This design was run with modified .lib files in place of the original ASAP7 PDK's. Gate delays, capacitances and power were changed (see the excerpt below), so these are not the results of the original ASAP7. The PDK's .lef, .gds and wire RC files are unchanged.

===== config.mk =====
export PLATFORM = asap7
export DESIGN_NAME = branch_predictor
export DESIGN_NICKNAME = d
export VERILOG_FILES = /design/src/rtl/branch_predictor_pkg.sv /design/src/rtl/branch_predictor_sat_counter2.sv /design/src/rtl/branch_predictor.sv
export SDC_FILE = /design/constraint.sdc
export NUM_CORES = 1
export LEC_CHECK = 0
export BC_NLDM_LIB_FILES = /design/modified/asap7sc7p5t_AO_RVT_FF_nldm_211120.lib /design/modified/asap7sc7p5t_INVBUF_RVT_FF_nldm_220122.lib /design/modified/asap7sc7p5t_OA_RVT_FF_nldm_211120.lib /design/modified/asap7sc7p5t_SIMPLE_RVT_FF_nldm_211120.lib /design/modified/asap7sc7p5t_SEQ_RVT_FF_nldm_220123.lib
export BUFFER_PORTS_ARGS = -buffer_cell BUFx4_ASAP7_75t_R
export CAP_MARGIN = 20
export CORE_UTILIZATION = 65
export CORNER = BC
export CTS_CLUSTER_DIAMETER = 25
export CTS_CLUSTER_SIZE = 10
export DETAILED_ROUTE_END_ITERATION = 16
export GPL_TIMING_DRIVEN = 0
export PLACE_DENSITY_LB_ADDON = 0.05
export SLEW_MARGIN = 25
export SYNTH_ARGS = -nofsm -noshare
export SYNTH_HDL_FRONTEND = slang
export SYNTH_HIERARCHICAL = 1
export SYNTH_MINIMUM_KEEP_SIZE = 0
export SYNTH_SLANG_ARGS = --single-unit

===== constraint.sdc =====
# times in ps, capacitances in fF
create_clock -name clk_i -period 1062 [get_ports clk_i]
set_clock_uncertainty 20 [all_clocks]
set_input_delay 106.2 -clock clk_i [delete_from_list [all_inputs] [get_ports clk_i]]
set_output_delay 106.2 -clock clk_i [all_outputs]
set_load 5 [all_outputs]

===== src/rtl/branch_predictor_pkg.sv =====
// Shared CPU definitions used by the branch predictor: default datapath width,
// instruction length and the 2-bit direction counter encodings.
package branch_predictor_pkg;

    localparam int XLEN_DEFAULT = 32;
    localparam int INSTR_LEN    = 4;

    typedef enum logic [1:0] {
        CNT_STRONG_NT = 2'b00,
        CNT_WEAK_NT   = 2'b01,
        CNT_WEAK_T    = 2'b10,
        CNT_STRONG_T  = 2'b11
    } bht_cnt_e;

    // The upper bit of the counter is the taken/not-taken prediction.
    function automatic logic cnt_predicts_taken(input bht_cnt_e cnt);
        return cnt[1];
    endfunction

endpackage


===== src/rtl/branch_predictor_sat_counter2.sv =====
// Next-state logic for a 2-bit saturating direction counter.
module sat_counter2
    import branch_predictor_pkg::*;
(
    input  bht_cnt_e cnt_i,
    input  logic     taken_i,
    output bht_cnt_e cnt_next_o
);

    always_comb begin
        cnt_next_o = cnt_i;
        case (cnt_i)
            CNT_STRONG_NT: cnt_next_o = taken_i ? CNT_WEAK_NT  : CNT_STRONG_NT;
            CNT_WEAK_NT:   cnt_next_o = taken_i ? CNT_WEAK_T   : CNT_STRONG_NT;
            CNT_WEAK_T:    cnt_next_o = taken_i ? CNT_STRONG_T : CNT_WEAK_NT;
            CNT_STRONG_T:  cnt_next_o = taken_i ? CNT_STRONG_T : CNT_WEAK_T;
            default:       cnt_next_o = cnt_i;
        endcase
    end

endmodule


===== src/rtl/branch_predictor.sv =====
// Direct-mapped branch target buffer with 2-bit direction counters and
// saturating resolved-branch / mispredict statistics.
module branch_predictor
    import branch_predictor_pkg::*;
#(
    parameter int XLEN    = XLEN_DEFAULT,
    parameter int ENTRIES = 16,
    parameter int TAG_W   = 8,
    parameter int CNT_W   = 16
) (
    input  logic             clk_i,
    input  logic             rst_i,
    input  logic             start_i,
    input  logic             flush_i,
    input  logic [XLEN-1:0]  lookup_pc_i,
    output logic             pred_hit_o,
    output logic             pred_taken_o,
    output logic [XLEN-1:0]  pred_target_o,
    input  logic             upd_valid_i,
    input  logic [XLEN-1:0]  upd_pc_i,
    input  logic             upd_taken_i,
    input  logic [XLEN-1:0]  upd_target_i,
    input  logic             upd_mispredict_i,
    output logic [CNT_W-1:0] branch_cnt_o,
    output logic [CNT_W-1:0] mispredict_cnt_o
);

    localparam int INDEX_W = $clog2(ENTRIES);

    // Update port: upd_valid_i qualifies all upd_* fields for exactly one
    // cycle; there is no ready, the table always accepts when start_i is high.

    logic              valid_q  [ENTRIES];
    logic [TAG_W-1:0]  tag_q    [ENTRIES];
    logic [XLEN-1:0]   target_q [ENTRIES];
    bht_cnt_e          cnt_q    [ENTRIES];

    logic [CNT_W-1:0]  branch_cnt_q;
    logic [CNT_W-1:0]  mispredict_cnt_q;

    logic [INDEX_W-1:0] lk_idx;
    logic [TAG_W-1:0]   lk_tag;
    logic [INDEX_W-1:0] up_idx;
    logic [TAG_W-1:0]   up_tag;
    logic               up_accept;
    logic               up_hit;
    bht_cnt_e           up_cnt_next;
    logic               unused_upd_pc;

    assign lk_idx = lookup_pc_i[INDEX_W+1:2];
    assign lk_tag = lookup_pc_i[INDEX_W+2 +: TAG_W];
    assign up_idx = upd_pc_i[INDEX_W+1:2];
    assign up_tag = upd_pc_i[INDEX_W+2 +: TAG_W];

    // Byte-offset and bits above the tag do not take part in indexing.
    assign unused_upd_pc = ^upd_pc_i;

    assign up_accept = upd_valid_i && start_i;
    assign up_hit    = valid_q[up_idx] && (tag_q[up_idx] == up_tag);

    // Lookup reads registered state only, so a same-cycle update is not seen.
    always_comb begin
        pred_hit_o    = valid_q[lk_idx] && (tag_q[lk_idx] == lk_tag);
        pred_taken_o  = pred_hit_o && cnt_predicts_taken(cnt_q[lk_idx]);
        pred_target_o = pred_taken_o ? target_q[lk_idx]
                                     : lookup_pc_i + XLEN'(INSTR_LEN);
    end

    sat_counter2 u_sat_counter2 (
        .cnt_i      (cnt_q[up_idx]),
        .taken_i    (upd_taken_i),
        .cnt_next_o (up_cnt_next)
    );

    always_ff @(posedge clk_i) begin
        if (rst_i) begin
            for (int i = 0; i < ENTRIES; i++) begin
                valid_q[i]  <= 1'b0;
                tag_q[i]    <= '0;
                target_q[i] <= '0;
                cnt_q[i]    <= CNT_WEAK_NT;
            end
        end else if (flush_i) begin
            for (int i = 0; i < ENTRIES; i++) begin
                valid_q[i] <= 1'b0;
            end
        end else if (up_accept) begin
            if (up_hit) begin
                cnt_q[up_idx] <= up_cnt_next;
                if (upd_taken_i) begin
                    target_q[up_idx] <= upd_target_i;
                end
            end else if (upd_taken_i) begin
                valid_q[up_idx]  <= 1'b1;
                tag_q[up_idx]    <= up_tag;
                target_q[up_idx] <= upd_target_i;
                cnt_q[up_idx]    <= CNT_WEAK_T;
            end
        end
    end

    // Statistics count accepted updates even when a flush suppresses them.
    always_ff @(posedge clk_i) begin
        if (rst_i) begin
            branch_cnt_q     <= '0;
            mispredict_cnt_q <= '0;
        end else if (up_accept) begin
            if (branch_cnt_q != '1) begin
                branch_cnt_q <= branch_cnt_q + CNT_W'(1);
            end
            if (upd_mispredict_i && (mispredict_cnt_q != '1)) begin
                mispredict_cnt_q <= mispredict_cnt_q + CNT_W'(1);
            end
        end
    end

    assign branch_cnt_o     = branch_cnt_q;
    assign mispredict_cnt_o = mispredict_cnt_q;

endmodule


===== asap7_excerpts/config.mk =====
# Excerpt of asap7/config.mk
# A value set with ?= is a default, which the design's own settings replace.
export DONT_USE_CELLS          = *x1p*_ASAP7* *xp*_ASAP7*
export DONT_USE_CELLS          += SDF* ICG*
export IO_PLACER_H             ?= M4
export IO_PLACER_V             ?= M5
export MIN_ROUTING_LAYER       ?= M2
export MIN_CLK_ROUTING_LAYER   ?= M4
export MAX_ROUTING_LAYER       ?= M7

===== asap7_excerpts/tech.lef =====
# Excerpt of asap7/lef/asap7_tech_1x_201209.lef
LAYER M2
  TYPE ROUTING ;
  DIRECTION HORIZONTAL ;
  WIDTH 0.018 ;
  PITCH 0.045 0.036 ;
END M2
LAYER M3
  TYPE ROUTING ;
  DIRECTION VERTICAL ;
  PITCH 0.036 ;
  WIDTH 0.018 ;
END M3
LAYER M4
  TYPE ROUTING ;
  DIRECTION HORIZONTAL ;
  PITCH 0.048 ;
  WIDTH 0.024 ;
END M4
LAYER M5
  TYPE ROUTING ;
  DIRECTION VERTICAL ;
  PITCH 0.048 ;
  WIDTH 0.024 ;
END M5
LAYER M6
  TYPE ROUTING ;
  DIRECTION HORIZONTAL ;
  PITCH 0.064 ;
  WIDTH 0.032 ;
END M6
LAYER M7
  TYPE ROUTING ;
  DIRECTION VERTICAL ;
  PITCH 0.064 ;
  WIDTH 0.032 ;
  TYPE ROUTING ;
  DIRECTION VERTICAL ;
END M7
# Excerpt of asap7/lef/asap7sc7p5t_28_R_1x_220121a.lef
SITE asap7sc7p5t
  CLASS CORE ;
  SIZE 0.054 BY 0.270 ;
END asap7sc7p5t

===== asap7_excerpts/setRC.tcl =====
# Excerpt of asap7/setRC.tcl
# kohm/um and fF/um, for estimates until the routed wires are extracted.
set_layer_rc -layer M2 -resistance 4.62311E-02 -capacitance 1.84542E-01
set_layer_rc -layer M3 -resistance 3.63251E-02 -capacitance 1.53955E-01
set_layer_rc -layer M4 -resistance 2.03083E-02 -capacitance 1.89434E-01
set_layer_rc -layer M5 -resistance 1.93005E-02 -capacitance 1.71593E-01
set_layer_rc -layer M6 -resistance 1.18619E-02 -capacitance 1.76146E-01
set_layer_rc -layer M7 -resistance 1.25311E-02 -capacitance 1.47030E-01
set_wire_rc -signal -resistance 3.23151E-02 -capacitance 1.73323E-01
set_wire_rc -clock -resistance 5.13971E-02 -capacitance 1.44549E-01

===== asap7_excerpts/modified/cells.lib =====
/* Modified .lib (not the original ASAP7 values) */
/* Excerpt of the modified library that the flow read. Cells: for some kinds of gate, the type with
   the most total area after synthesis of the first run. It also covers part of the worst setup path
   after synthesis of the first run. Some of that path's arcs have their delay table, with only the
   index points near the path's slews and loads. Of an arc's conditions, only those that set its
   delay on the path are kept. Further tables are examples, with their first few index points only.
   All files have the units and conditions of the first. Other cells, attributes and tables are
   omitted. */
/* /design/modified/asap7sc7p5t_AO_RVT_FF_nldm_211120.lib (modified) */
library (asap7sc7p5t_AO_RVT_FF_nldm_211120) {
  delay_model : table_lookup;
  capacitive_load_unit (1,ff);
  leakage_power_unit : "1pW";
  time_unit : "1ps";
  voltage_unit : "1V";
  nom_voltage : 0.77;
  lu_table_template (delay_template_7x7_x1) {
    variable_1 : input_net_transition;
    variable_2 : total_output_net_capacitance;
  }
  power_lut_template (power_template_7x7_x1) {
    variable_1 : input_transition_time;
    variable_2 : total_output_net_capacitance;
  }
  cell (AO21x1_ASAP7_75t_R) {
    area : 0.08748;
    leakage_power () {
      value : 160.75;
    }
    pin (Y) {
      direction : output;
      function : "(A1 * A2) + (B)";
      max_capacitance : 46.08;
      timing () {
        related_pin : "A1";
        timing_sense : positive_unate;
        timing_type : combinational;
        cell_rise (delay_template_7x7_x1) {
          index_1 ("5, 10");
          index_2 ("0.72, 1.44");
          values ( \
            "9.35218, 11.0775", \
            "10.0181, 11.7462" \
          );
        }
      }
      internal_power () {
        related_pin : "B";
        when : "(!A1 * !A2)";
        rise_power (power_template_7x7_x1) {
          index_1 ("5, 10");
          index_2 ("0.72, 1.44");
          values ( \
            "0.0934222, 0.0978173", \
            "0.0889365, 0.092553" \
          );
        }
      }
    }
    pin (A1) {
      direction : input;
      capacitance : 0.75021;
    }
    pin (A2) {
      direction : input;
      capacitance : 0.767349;
    }
    pin (B) {
      direction : input;
      capacitance : 0.7677;
    }
  }
}
/* /design/modified/asap7sc7p5t_INVBUF_RVT_FF_nldm_220122.lib (modified) */
library (asap7sc7p5t_INVBUF_RVT_FF_nldm_211120) {
  lu_table_template (delay_template_7x7_x1) {
    variable_1 : input_net_transition;
    variable_2 : total_output_net_capacitance;
  }
  cell (BUFx2_ASAP7_75t_R) {
    area : 0.0729;
    leakage_power () {
      value : 120.03;
    }
    pin (Y) {
      direction : output;
      function : "A";
      max_capacitance : 92.16;
    }
    pin (A) {
      direction : input;
      capacitance : 0.842481;
    }
  }
  cell (BUFx3_ASAP7_75t_R) {
    area : 0.08748;
    pin (Y) {
      direction : output;
      function : "A";
      max_capacitance : 92.16;
      timing () {
        related_pin : "A";
        timing_sense : positive_unate;
        timing_type : combinational;
        cell_rise (delay_template_7x7_x1) {
          index_1 ("5, 10, 20, 40");
          index_2 ("5.76, 11.52, 23.04");
          values ( \
            "20.6957, 27.4985, 40.6602", \
            "22.6104, 29.4035, 42.567", \
            "26.1048, 32.8429, 46.0108", \
            "30.7974, 37.6536, 50.7631" \
          );
        }
      }
    }
    pin (A) {
      direction : input;
      capacitance : 1.01253;
    }
  }
  cell (INVx1_ASAP7_75t_R) {
    area : 0.04374;
    leakage_power () {
      value : 56.426;
    }
    pin (Y) {
      direction : output;
      function : "!A";
      max_capacitance : 46.08;
      timing () {
        related_pin : "A";
        timing_sense : negative_unate;
        timing_type : combinational;
        cell_rise (delay_template_7x7_x1) {
          index_1 ("20, 40");
          index_2 ("2.88, 5.76, 11.52");
          values ( \
            "11.895, 17.5216, 28.6467", \
            "15.8661, 22.6504, 33.9517" \
          );
        }
      }
    }
    pin (A) {
      direction : input;
      capacitance : 0.690553;
    }
  }
}
/* /design/modified/asap7sc7p5t_OA_RVT_FF_nldm_211120.lib (modified) */
library (asap7sc7p5t_OA_RVT_FF_nldm_211120) {
  lu_table_template (delay_template_7x7_x1) {
    variable_1 : input_net_transition;
    variable_2 : total_output_net_capacitance;
  }
  power_lut_template (power_template_7x7_x1) {
    variable_1 : input_transition_time;
    variable_2 : total_output_net_capacitance;
  }
  cell (OA211x2_ASAP7_75t_R) {
    area : 0.11664;
    leakage_power () {
      value : 169.2;
    }
    pin (Y) {
      direction : output;
      function : "(A1 * B * C) + (A2 * B * C)";
      max_capacitance : 92.16;
      timing () {
        related_pin : "B";
        timing_sense : positive_unate;
        timing_type : combinational;
        when : "(A1 * A2 * C)";
        cell_fall (delay_template_7x7_x1) {
          index_1 ("10, 20, 40");
          index_2 ("1.44, 2.88, 5.76");
          values ( \
            "23.6244, 26.1262, 30.1139", \
            "26.3455, 28.8509, 32.8402", \
            "32.4008, 34.878, 38.8626" \
          );
        }
      }
      internal_power () {
        related_pin : "C";
        when : "(!A1 * A2 * B)";
        rise_power (power_template_7x7_x1) {
          index_1 ("5, 10");
          index_2 ("1.44, 2.88");
          values ( \
            "0.232196, 0.238266", \
            "0.230043, 0.235908" \
          );
        }
      }
    }
    pin (A1) {
      direction : input;
      capacitance : 0.546578;
    }
    pin (A2) {
      direction : input;
      capacitance : 0.576123;
    }
    pin (B) {
      direction : input;
      capacitance : 0.441387;
    }
    pin (C) {
      direction : input;
      capacitance : 0.451734;
    }
  }
  cell (OA21x2_ASAP7_75t_R) {
    area : 0.10206;
    pin (Y) {
      direction : output;
      function : "(A1 * B) + (A2 * B)";
      max_capacitance : 92.16;
      timing () {
        related_pin : "A1";
        timing_sense : positive_unate;
        timing_type : combinational;
        cell_rise (delay_template_7x7_x1) {
          index_1 ("20, 40");
          index_2 ("1.44, 2.88, 5.76");
          values ( \
            "17.471, 19.6699, 23.4641", \
            "21.0758, 23.3297, 27.1691" \
          );
        }
      }
    }
    pin (A1) {
      direction : input;
      capacitance : 0.624541;
    }
    pin (A2) {
      direction : input;
      capacitance : 0.654975;
    }
    pin (B) {
      direction : input;
      capacitance : 0.642684;
    }
  }
}
/* /design/modified/asap7sc7p5t_SIMPLE_RVT_FF_nldm_211120.lib (modified) */
library (asap7sc7p5t_SIMPLE_RVT_FF_nldm_250407) {
  lu_table_template (delay_template_7x7) {
    variable_1 : input_net_transition;
    variable_2 : total_output_net_capacitance;
  }
  cell (AND2x2_ASAP7_75t_R) {
    area : 0.08748;
    cell_leakage_power : 166.329;
    leakage_power () {
      value : 166.329;
    }
    pin (Y) {
      direction : output;
      function : "(A * B)";
      max_capacitance : 92.16;
    }
    pin (A) {
      direction : input;
      capacitance : 0.72953;
    }
    pin (B) {
      direction : input;
      capacitance : 0.744344;
    }
  }
  cell (AND4x1_ASAP7_75t_R) {
    area : 0.10206;
    pin (Y) {
      direction : output;
      function : "(A * B * C * D)";
      max_capacitance : 46.08;
      timing () {
        related_pin : "D";
        timing_sense : positive_unate;
        timing_type : combinational;
        cell_rise (delay_template_7x7) {
          index_1 ("10, 20");
          index_2 ("0.72, 1.44, 2.88");
          values ( \
            "21.0307, 23.7709, 28.3651", \
            "22.0188, 24.7586, 29.3493" \
          );
        }
      }
    }
    pin (A) {
      direction : input;
      capacitance : 0.848291;
    }
    pin (B) {
      direction : input;
      capacitance : 0.791878;
    }
    pin (C) {
      direction : input;
      capacitance : 0.789623;
    }
    pin (D) {
      direction : input;
      capacitance : 0.812772;
    }
  }
  cell (MAJx2_ASAP7_75t_R) {
    area : 0.13122;
    cell_leakage_power : 194.603;
    leakage_power () {
      value : 194.603;
    }
    pin (Y) {
      direction : output;
      function : "(A * B) + (A * C) + (B * C)";
      max_capacitance : 92.16;
      timing () {
        related_pin : "A";
        timing_sense : positive_unate;
        timing_type : combinational;
        cell_rise (delay_template_7x7) {
          index_1 ("5, 10, 20");
          index_2 ("1.44, 2.88");
          values ( \
            "11.3871, 13.1489", \
            "12.3768, 14.1358", \
            "14.3345, 16.0883" \
          );
        }
      }
    }
    pin (A) {
      direction : input;
      capacitance : 0.679892;
    }
    pin (B) {
      direction : input;
      capacitance : 1.28822;
    }
    pin (C) {
      direction : input;
      capacitance : 1.10937;
    }
  }
  cell (NAND2x1_ASAP7_75t_R) {
    area : 0.08748;
    cell_leakage_power : 124.139;
    leakage_power () {
      value : 124.139;
    }
    pin (Y) {
      direction : output;
      function : "(!A) + (!B)";
      max_capacitance : 46.08;
    }
    pin (A) {
      direction : input;
      capacitance : 1.03582;
    }
    pin (B) {
      direction : input;
      capacitance : 1.03733;
    }
  }
  cell (NAND3x1_ASAP7_75t_R) {
    area : 0.16038;
    pin (Y) {
      direction : output;
      function : "(!A) + (!B) + (!C)";
      max_capacitance : 46.08;
      timing () {
        related_pin : "B";
        timing_sense : negative_unate;
        timing_type : combinational;
        cell_rise (delay_template_7x7) {
          index_1 ("10, 20");
          index_2 ("0.72, 1.44");
          values ( \
            "12.7985, 15.2168", \
            "16.4403, 19.1214" \
          );
        }
      }
    }
    pin (A) {
      direction : input;
      capacitance : 1.36385;
    }
    pin (B) {
      direction : input;
      capacitance : 1.32668;
    }
    pin (C) {
      direction : input;
      capacitance : 1.28007;
    }
  }
  cell (NOR2x1_ASAP7_75t_R) {
    area : 0.08748;
    cell_leakage_power : 67.8919;
    leakage_power () {
      value : 67.8919;
    }
    pin (Y) {
      direction : output;
      function : "(!A * !B)";
      max_capacitance : 46.08;
      timing () {
        related_pin : "A";
        timing_sense : negative_unate;
        timing_type : combinational;
        cell_rise (delay_template_7x7) {
          index_1 ("5, 10, 20");
          index_2 ("0.72, 1.44");
          values ( \
            "6.31528, 8.07355", \
            "7.44964, 9.26403", \
            "8.91106, 11.0743" \
          );
        }
      }
    }
    pin (A) {
      direction : input;
      capacitance : 1.12212;
    }
    pin (B) {
      direction : input;
      capacitance : 1.13732;
    }
  }
  cell (OR3x1_ASAP7_75t_R) {
    area : 0.08748;
    cell_leakage_power : 89.5522;
    leakage_power () {
      value : 89.5522;
    }
    pin (Y) {
      direction : output;
      function : "(A) + (B) + (C)";
      max_capacitance : 46.08;
      timing () {
        related_pin : "A";
        timing_sense : positive_unate;
        timing_type : combinational;
        cell_rise (delay_template_7x7) {
          index_1 ("5, 10");
          index_2 ("0.72, 1.44, 2.88");
          values ( \
            "7.78871, 9.41156, 12.4533", \
            "8.88592, 10.5108, 13.5584" \
          );
        }
      }
    }
    pin (A) {
      direction : input;
      capacitance : 0.673306;
    }
    pin (B) {
      direction : input;
      capacitance : 0.631583;
    }
    pin (C) {
      direction : input;
      capacitance : 0.665656;
    }
  }
  cell (XNOR2x2_ASAP7_75t_R) {
    area : 0.16038;
    cell_leakage_power : 169.802;
    leakage_power () {
      value : 169.802;
    }
    pin (Y) {
      direction : output;
      function : "(A * B) + (!A * !B)";
      max_capacitance : 92.16;
      timing () {
        related_pin : "A";
        timing_sense : non_unate;
        timing_type : combinational;
        cell_rise (delay_template_7x7) {
          index_1 ("5, 10");
          index_2 ("1.44, 2.88, 5.76");
          values ( \
            "23.2235, 25.763, 30.3223", \
            "24.5176, 27.0631, 31.6178" \
          );
        }
      }
    }
    pin (A) {
      direction : input;
      capacitance : 1.61254;
    }
    pin (B) {
      direction : input;
      capacitance : 1.51137;
    }
  }
}
/* /design/modified/asap7sc7p5t_SEQ_RVT_FF_nldm_220123.lib (modified) */
library (asap7sc7p5t_SEQ_RVT_FF_nldm_220123) {
  lu_table_template (delay_template_7x7) {
    variable_1 : input_net_transition;
    variable_2 : total_output_net_capacitance;
  }
  power_lut_template (passive_power_template_7x1) {
    variable_1 : input_transition_time;
  }
  cell (DFFHQNx1_ASAP7_75t_R) {
    area : 0.2916;
    leakage_power () {
      value : 311.945;
    }
    pin (QN) {
      direction : output;
      function : "IQN";
      max_capacitance : 46.08;
      timing () {
        related_pin : "CLK";
        timing_sense : non_unate;
        timing_type : rising_edge;
        cell_rise (delay_template_7x7) {
          index_1 ("5, 10, 20");
          index_2 ("0.72, 1.44, 2.88");
          values ( \
            "35.7802, 39.3114, 45.0849", \
            "37.4475, 40.9365, 46.7165", \
            "40.1652, 43.6985, 49.4709" \
          );
        }
      }
    }
    pin (CLK) {
      direction : input;
      capacitance : 0.54811;
      internal_power () {
        when : "(!D * !QN)";
        fall_power (passive_power_template_7x1) {
          index_1 ("5, 10, 20");
          values ( \
            "0.437963, 0.434428, 0.431281" \
          );
        }
      }
    }
    pin (D) {
      direction : input;
      capacitance : 0.652417;
    }
    ff (IQN,IQNN) {
      clocked_on : "CLK";
      next_state : "!D";
    }
  }
}

# results with the modified .lib
# == Use of the excerpt's cells after synthesis of the first run ==
# synth_cell_usage
cell_type,n,area_um2
DFFHQNx1,720,209.952
AO21x1,751,65.697
OA211x2,475,55.404
OR3x1,537,46.977
INVx1,772,33.767
BUFx2,436,31.784
NAND2x1,341,29.831
OA21x2,174,17.758
AND2x2,172,15.047
XNOR2x2,29,4.651
NOR2x1,47,4.112
AND4x1,17,1.735
BUFx3,12,1.050
NAND3x1,4,0.642
MAJx2,2,0.262
other types (21),469,54.413
all cells,4958,573.081

# == Worst setup path after synthesis of the first run, arc by arc ==
# Ideal clock, no wire load.
# synth_path_start
path_kind,input port to output port
input_arrival_ps,106.2
# synth_path_arcs
cell_type,arc,edge_in_out,input_transition_ps,output_load_fF,arc_delay_ps
BUFx3,A -> Y,rise -> rise,0.0,8.81,22.4
BUFx2,A -> Y,rise -> rise,26.4,9.44,38.0
NAND2x1,B -> Y,rise -> fall,39.7,0.43,9.1
OA211x2,B -> Y,fall -> fall,12.7,1.19,23.9
OA33x2,A2 -> Y,fall -> fall,9.2,1.28,25.8
NAND3x1,B -> Y,fall -> rise,10.2,0.81,13.2
AND4x1,D -> Y,rise -> rise,18.0,1.46,24.6
AND5x1,D -> Y,rise -> rise,14.1,1.04,29.6
NAND2x1,B -> Y,rise -> fall,13.4,5.23,19.9
INVx1,A -> Y,fall -> rise,31.5,4.01,16.6
BUFx3,A -> Y,rise -> rise,22.4,10.55,32.3
OA21x2,A1 -> Y,rise -> rise,31.0,5.00,24.5
# synth_capture
arrival_ps,386.1
required_time_ps,935.8
setup_slack_ps,549.7

# results with the modified .lib
==> reports/summary.txt, run 1 <==
final clock period utilization by the worst path: 62.1%
Antenna Nets Post-Route: 0
power density over the cells: 3050 nW/um^2
largest net degree at the start of global routing: 12
crit-path max FO: 10
dpl cell area: 596 sq um
Final min period: 659 ps
dominant cells by area after synthesis: DFFHQNx1, AO21x1, OA211x2, OR3x1, INVx1
Yosys top cell by area: DFFHQNx1
crit start category: input port
DIE AREA: 1000 sq um
leading cell type in the layout, fill and taps excluded: INVx1
Primary FF master, synth: DFFHQNx1
Final Max Slew Viols: 0
Die H: 31.7 microns
first-pass GRT wire length: 24.5 mm
Worst slew margin: 64.5%
Wirelength per Cell: 3.14 microns
worst-margin pin slew: 114 ps
antenna cells: 0
final instance area: 625 sq um
Mapped Cells: 4958
IO Port Bufs: 144
critical path type: in -> out
I/O Pins: 169
RSZ-0062 raised after global routing: no
Hold WC Path Type: in -> reg
Synth async-reset ratio: 0%
CP required: 936 ps
DRC: 0
post-synthesis register bit count: 720
vias in the first global route: 41176
routability cong.: 0.689
clock sink total: 720
TritonCTS Buffers: 81
Peak VDD IR: 2520 uV
share of the synthesized area in the top cell type: 36.6%
Root Buffer: BUFx8
grt total ovfl: 0
Worst-Skew Late Latency: 121 ps
endpoints failing setup: 0
vias per cell: 8.80
FP Rows: 109
FF+latch area: 210 sq um
max frequency: 1520 MHz
most frequent cells in the layout: INVx1, AO21x1, DFFHQNx1, OR3x1, OA211x2
Detail Placement HPWL: 12.9 mm
overall power: 0.00190 W
First DRT Iteration DRCs: 1308
status: completed
post-CTS setup buffers: 0
Syn Std Cell Area: 573 sq um
total track usage: 19.9%
Post-Syn Nets: 5061
Post-Route WL: 17.3 mm
Avg Cell Area, Syn: 0.116 sq um
ratio of cells with drive above 1 in the final layout: 31.6%
leakage power: 768 nW
Seq/Total Area, Yosys: 36.6%
CP arrival: 533 ps
die width: 31.7 microns
Synth Warn #: 33
Clock transition at path regs: 13 ps
H-tree depth: 3
Layout area overhead: 9.14%
CTS tree: done
setup_tns: 0 ps
M4 wire len: 2.60 mm
DR pass1 iterations: 4
Setup crit end kind: output pin
fill count: 4869
Final Hold Fails: 0
Clock Path Buffers: 3
Initial Util: 65.7%
via count: 48369
max_cap viols: 0
Detail Route M3 WL: 8.50 mm
multi-input logic area: 295 sq um
wire length on M2: 5.37 mm
Final Net Count: 5326
post-synth cell types: 36
core area: 872 sq um
==> per-layer routing <==
metal | up-vias | track usage (%) | part of all wire (%)
M7 | - | 0.155 | 0.087
M6 | 6 | 0.0371 | 0.046
M5 | 11 | 5.71 | 4.5
M4 | 626 | 4.80 | 15
M3 | 4726 | 42.1 | 49
M2 | 25736 | 44.3 | 31
M1 | 17264 | - | -
==> Yosys cell counts (18+ instances only) <==
| library cell | n |
|---|---|
| AND2x2 | 172 |
| AND3x1 | 70 |
| AND5x1 | 38 |
| AO21x1 | 751 |
| AO32x1 | 32 |
| AOI21x1 | 20 |
| BUFx2 | 436 |
| DFFHQNx1 | 720 |
| INVx1 | 772 |
| NAND2x1 | 341 |
| NOR2x1 | 47 |
| OA211x2 | 475 |
| OA21x2 | 174 |
| OA33x2 | 18 |
| OAI21x1 | 192 |
| OR2x2 | 34 |
| OR3x1 | 537 |
| XNOR2x2 | 29 |
==> repair_timing <==
action                    in CTS  in global routing
hold buffers                  38                  0
resized for setup              0                  0
hold endpoints to repair     213                  0
==> flip-flops by register name (all words and copies together) (netlist names) <==
register / flops
branch_cnt_o: 16
target_q: 512
mispredict_cnt_o: 16
cnt_q: 32
tag_q: 128
valid_q: 16
==> where the power goes <==
group	internal, W	total [W]	switching, W	leakage (nW)
sequential	0.000616	0.000619	0.00000205	245
combinational	0.0000960	0.000276	0.000180	487
clock	0.000503	0.00101	0.000507	36.6
==> layout make-up <==
| class | count | share of cell area, % |
|---|---|---|
| clock buffer | 81 | 3.94 |
| timing repair buffer | 182 | 2.79 |
| tap | 273 | 1.27 |
| clock inverter | 5 | 0.368 |
| multi-input combinational | 3007 | 47.1 |
| buffer | 459 | 5.52 |
| sequential | 720 | 33.6 |
| inverter | 772 | 5.40 |
==> through the flow <==
| step | setup WS, ps | hold slack (ps) | cells | util [%] |
|---|---|---|---|---|
| final | 403 | 9.81 | 5499 | 71.7 |
| after global routing | 400 | 5.66 | 5499 | 71.7 |
| after CTS | 417 | 1.76 | 5499 | 71.7 |
| after detailed placement | 418 | 21.1 | 5375 | 68.3 |
| after global placement | 420 | 21.3 | 5375 | 68.3 |
| after floorplan | 550 | 19.5 | 4958 | - |
==> worst max-delay path: stages <==
cell	delay (ps)
BUFx4	25
BUFx3	31
BUFx2	44
BUFx2	55
OA211x2	38
OA211x2	19
AO21x1	16
AND5x1	20
NAND2x1	37
INVx1	24
BUFx2	40
OA21x2	23
BUFx4	29
==> logic make-up (layout without fill, tap and decap cells) <==
| group | Yosys count | after routing | share of synthesized area [%] |
|---|---|---|---|
| AO/OA/AOI/OAI | 1676 | 1676 | 30.1 |
| XOR/XNOR | 45 | 45 | 1.26 |
| adder cells (fa/ha/maj) | 2 | 2 | 0.0458 |
| buffers and inverters | 1231 | 1499 | 11.9 |
| flip-flops | 720 | 720 | 36.6 |
| AND/OR/NAND/NOR | 1284 | 1284 | 20.0 |
==> final timing paths <==
path / startpoint / to / slack (ps) / cells past startpoint
max: lookup_pc_i[3] / pred_target_o[8] / 403 / 13
min: upd_target_i[20] / target_q[4][20] / 10 / 3
max reg2reg: tag_q[11][6] / tag_q[9][5] / 691 / 10
min reg2reg: branch_cnt_o[15] / branch_cnt_o[15] / 22 / 1
Note: power is estimated with default switching activity, not from simulation.
==> run 2: changes to the inputs <==
CORE_UTILIZATION = 62   (was 65)
clock period = 610 ps   (was 1062 ps; I/O delays follow)
# results with the modified .lib
==> run 2 against run 1 <==
Compared with the run above: combinational power rose by 82%; final area rose by 1.9%; setup slack got worse by 370 ps; non-clock buffer count rose by 152; power rose by 76%; die area rose by 4.5%; critical path depth did not move; cell count rose by 2.9%; hold slack got worse by 1.2 ps; sequential power rose by 74%; count of clock-buffer cells in the layout rose by 1; global-route usage rose by 0.17 points; largest power group unchanged; highest routed layer unchanged.
==> reports/summary.txt, run 2 (synthesized netlist as in run 1, its figures left out) <==
max frequency: 1740 MHz
RSZ-0062 raised after global routing: no (unchanged)
I/O Pins: 169 (unchanged)
final clock period utilization by the worst path: 94.0%
vias in the first global route: 41322 (was 41176)
H-tree depth: 3 (unchanged)
IO Port Bufs: 144 (unchanged)
Final Hold Fails: 0 (unchanged)
setup slack, reg-to-reg: 227 ps (was 691 ps)
Hold Crit Depth: 5 (was 3)
Initial Util: 62.4% (was 65.7%)
max reg flops: 512 (unchanged)
CP arrival: 493 ps (was 533 ps)
TritonCTS Buffers: 81 (unchanged)
DR pass1 iterations: 6 (was 4)
core area: 918 sq um (was 872 sq um)
vias per cell: 8.68 (was 8.80)
CP required: 529 ps (was 936 ps)
via count: 49147 (was 48369)
overall power: 0.00336 W (was 0.00190 W)
max_cap viols: 0 (unchanged)
critical path type: in -> out (unchanged)
leading cell type in the layout, fill and taps excluded: INVx1 (unchanged)
Root Buffer: BUFx8 (unchanged)
die width: 32.4 microns (was 31.7 microns)
Worst slew margin: 58.4% (was 64.5%)
endpoints failing setup: 0 (unchanged)
Top reg by flops: target_q (unchanged)
Hold WC Path Type: in -> reg (unchanged)
Setup crit end kind: output pin (unchanged)
Largest regs: target_q (512), tag_q (128), cnt_q (32) (unchanged)
most frequent cells in the layout: INVx1, AO21x1, DFFHQNx1, BUFx2, OR3x1 (was INVx1, AO21x1, DFFHQNx1, OR3x1, OA211x2)
Worst-Skew Late Latency: 120 ps (was 121 ps)
total track usage: 20.1% (was 19.9%)
clock sink total: 720 (unchanged)
Clock transition at path regs: 13 ps (about the same)
antenna cells: 0 (unchanged)
first-pass GRT wire length: 25.5 mm (was 24.5 mm)
largest net degree at the start of global routing: 12 (unchanged)
Post-Route WL: 18.1 mm (was 17.3 mm)
CTS tree: done (unchanged)
ratio of cells with drive above 1 in the final layout: 33.6% (was 31.6%)
Peak VDD IR: 2820 uV (was 2520 uV)
DIE AREA: 1050 sq um (was 1000 sq um)
Final Net Count: 5478 (was 5326)
First DRT Iteration DRCs: 1459 (was 1308)
crit start category: input port (unchanged)
Antenna Nets Post-Route: 0 (unchanged)
leakage power: 779 nW (was 768 nW)
routability cong.: 0.697 (was 0.689)
Final min period: 574 ps
Layout area overhead: 11.2% (was 9.14%)
worst r2r path cells: 11 (was 10)
DRC: 0 (unchanged)
grt total ovfl: 0 (unchanged)
worst-margin pin slew: 133 ps (was 114 ps)
Final Max Slew Viols: 0 (unchanged)
Clock Path Buffers: 3 (unchanged)
FP Rows: 112 (was 109)
setup_tns: 0 ps (unchanged)
crit-path max FO: 10 (unchanged)
status: completed (unchanged)
Wirelength per Cell: 3.20 microns (was 3.14 microns)
power density over the cells: 5270 nW/um^2 (was 3050 nW/um^2)
Die H: 32.4 microns (was 31.7 microns)
post-CTS setup buffers: 0 (unchanged)
Detail Placement HPWL: 13.1 mm (was 12.9 mm)
==> run 2: through the flow <==
step	worst slack [ps]	hold slack, ps	instance area, sq um	util, %	std cells
3_5_place_dp	45.5	21.2	596	64.9	5383
4_1_cts	44.6	0.276	637	69.4	5660
6_report	36.3	8.60	637	69.4	5660
3_3_place_gp	45.9	21.0	596	64.9	5383
5_1_grt	26.0	4.04	637	69.4	5660
2_1_floorplan	188	19.5	573	-	4958
==> run 2: repair_timing <==
item,4_1_cts,5_1_grt
hold endpoints to repair,645,0
gates resized for setup,0,0
hold buffers,190,0
==> run 2: area by class of cell <==
cell class                      count  area, sq um
Fill cell                        5117          281
Clock inverter                      5         2.30
Buffer                            459         34.5
Timing Repair Buffer              334         28.5
Inverter                          772         33.8
Sequential cell                   720          210
Multi-Input combinational cell   3007          295
Tap cell                          281         8.19
Clock buffer                       82         25.0
==> run 2: metal layers <==
metal | vias up | track usage [%] | share of wire [%] | wire [microns]
M1 | 17569 | - | - | -
M2 | 26103 | 44.5 | 31 | 5630
M3 | 4821 | 42.5 | 49 | 8970
M4 | 603 | 4.86 | 15 | 2690
M5 | 37 | 5.64 | 4.2 | 767
M6 | 14 | 0.0178 | 0.12 | 22
M7 | - | 0.553 | 0.32 | 58
==> run 2: critical path, cell delays in order <==
cell and delay, ps:
BUFx4 25, BUFx3 32, BUFx2 44, BUFx2 55, OA211x2 38, OA211x2 19
AO21x1 15, AND5x1 20, NAND2x1 38, INVx1 24, BUFx2 40, OA21x2 26
BUFx4 30
==> run 2: path summary, 6_finish.rpt <==
kind | startpoint | endpoint
setup / recovery | lookup_pc_i[3] | pred_target_o[2]
hold / removal | upd_target_i[19] | target_q[1][19]
setup reg to reg | tag_q[2][0] | tag_q[11][6]
hold reg to reg | branch_cnt_o[7] | branch_cnt_o[7]
==> run 2: power by group <==
group / switching (W) / leakage [nW] / internal (W) / total (W)
registers: 0.00000361 / 245 / 0.00107 / 0.00108
logic: 0.000325 / 498 / 0.000176 / 0.000501
clock network: 0.000893 / 37.0 / 0.000886 / 0.00178
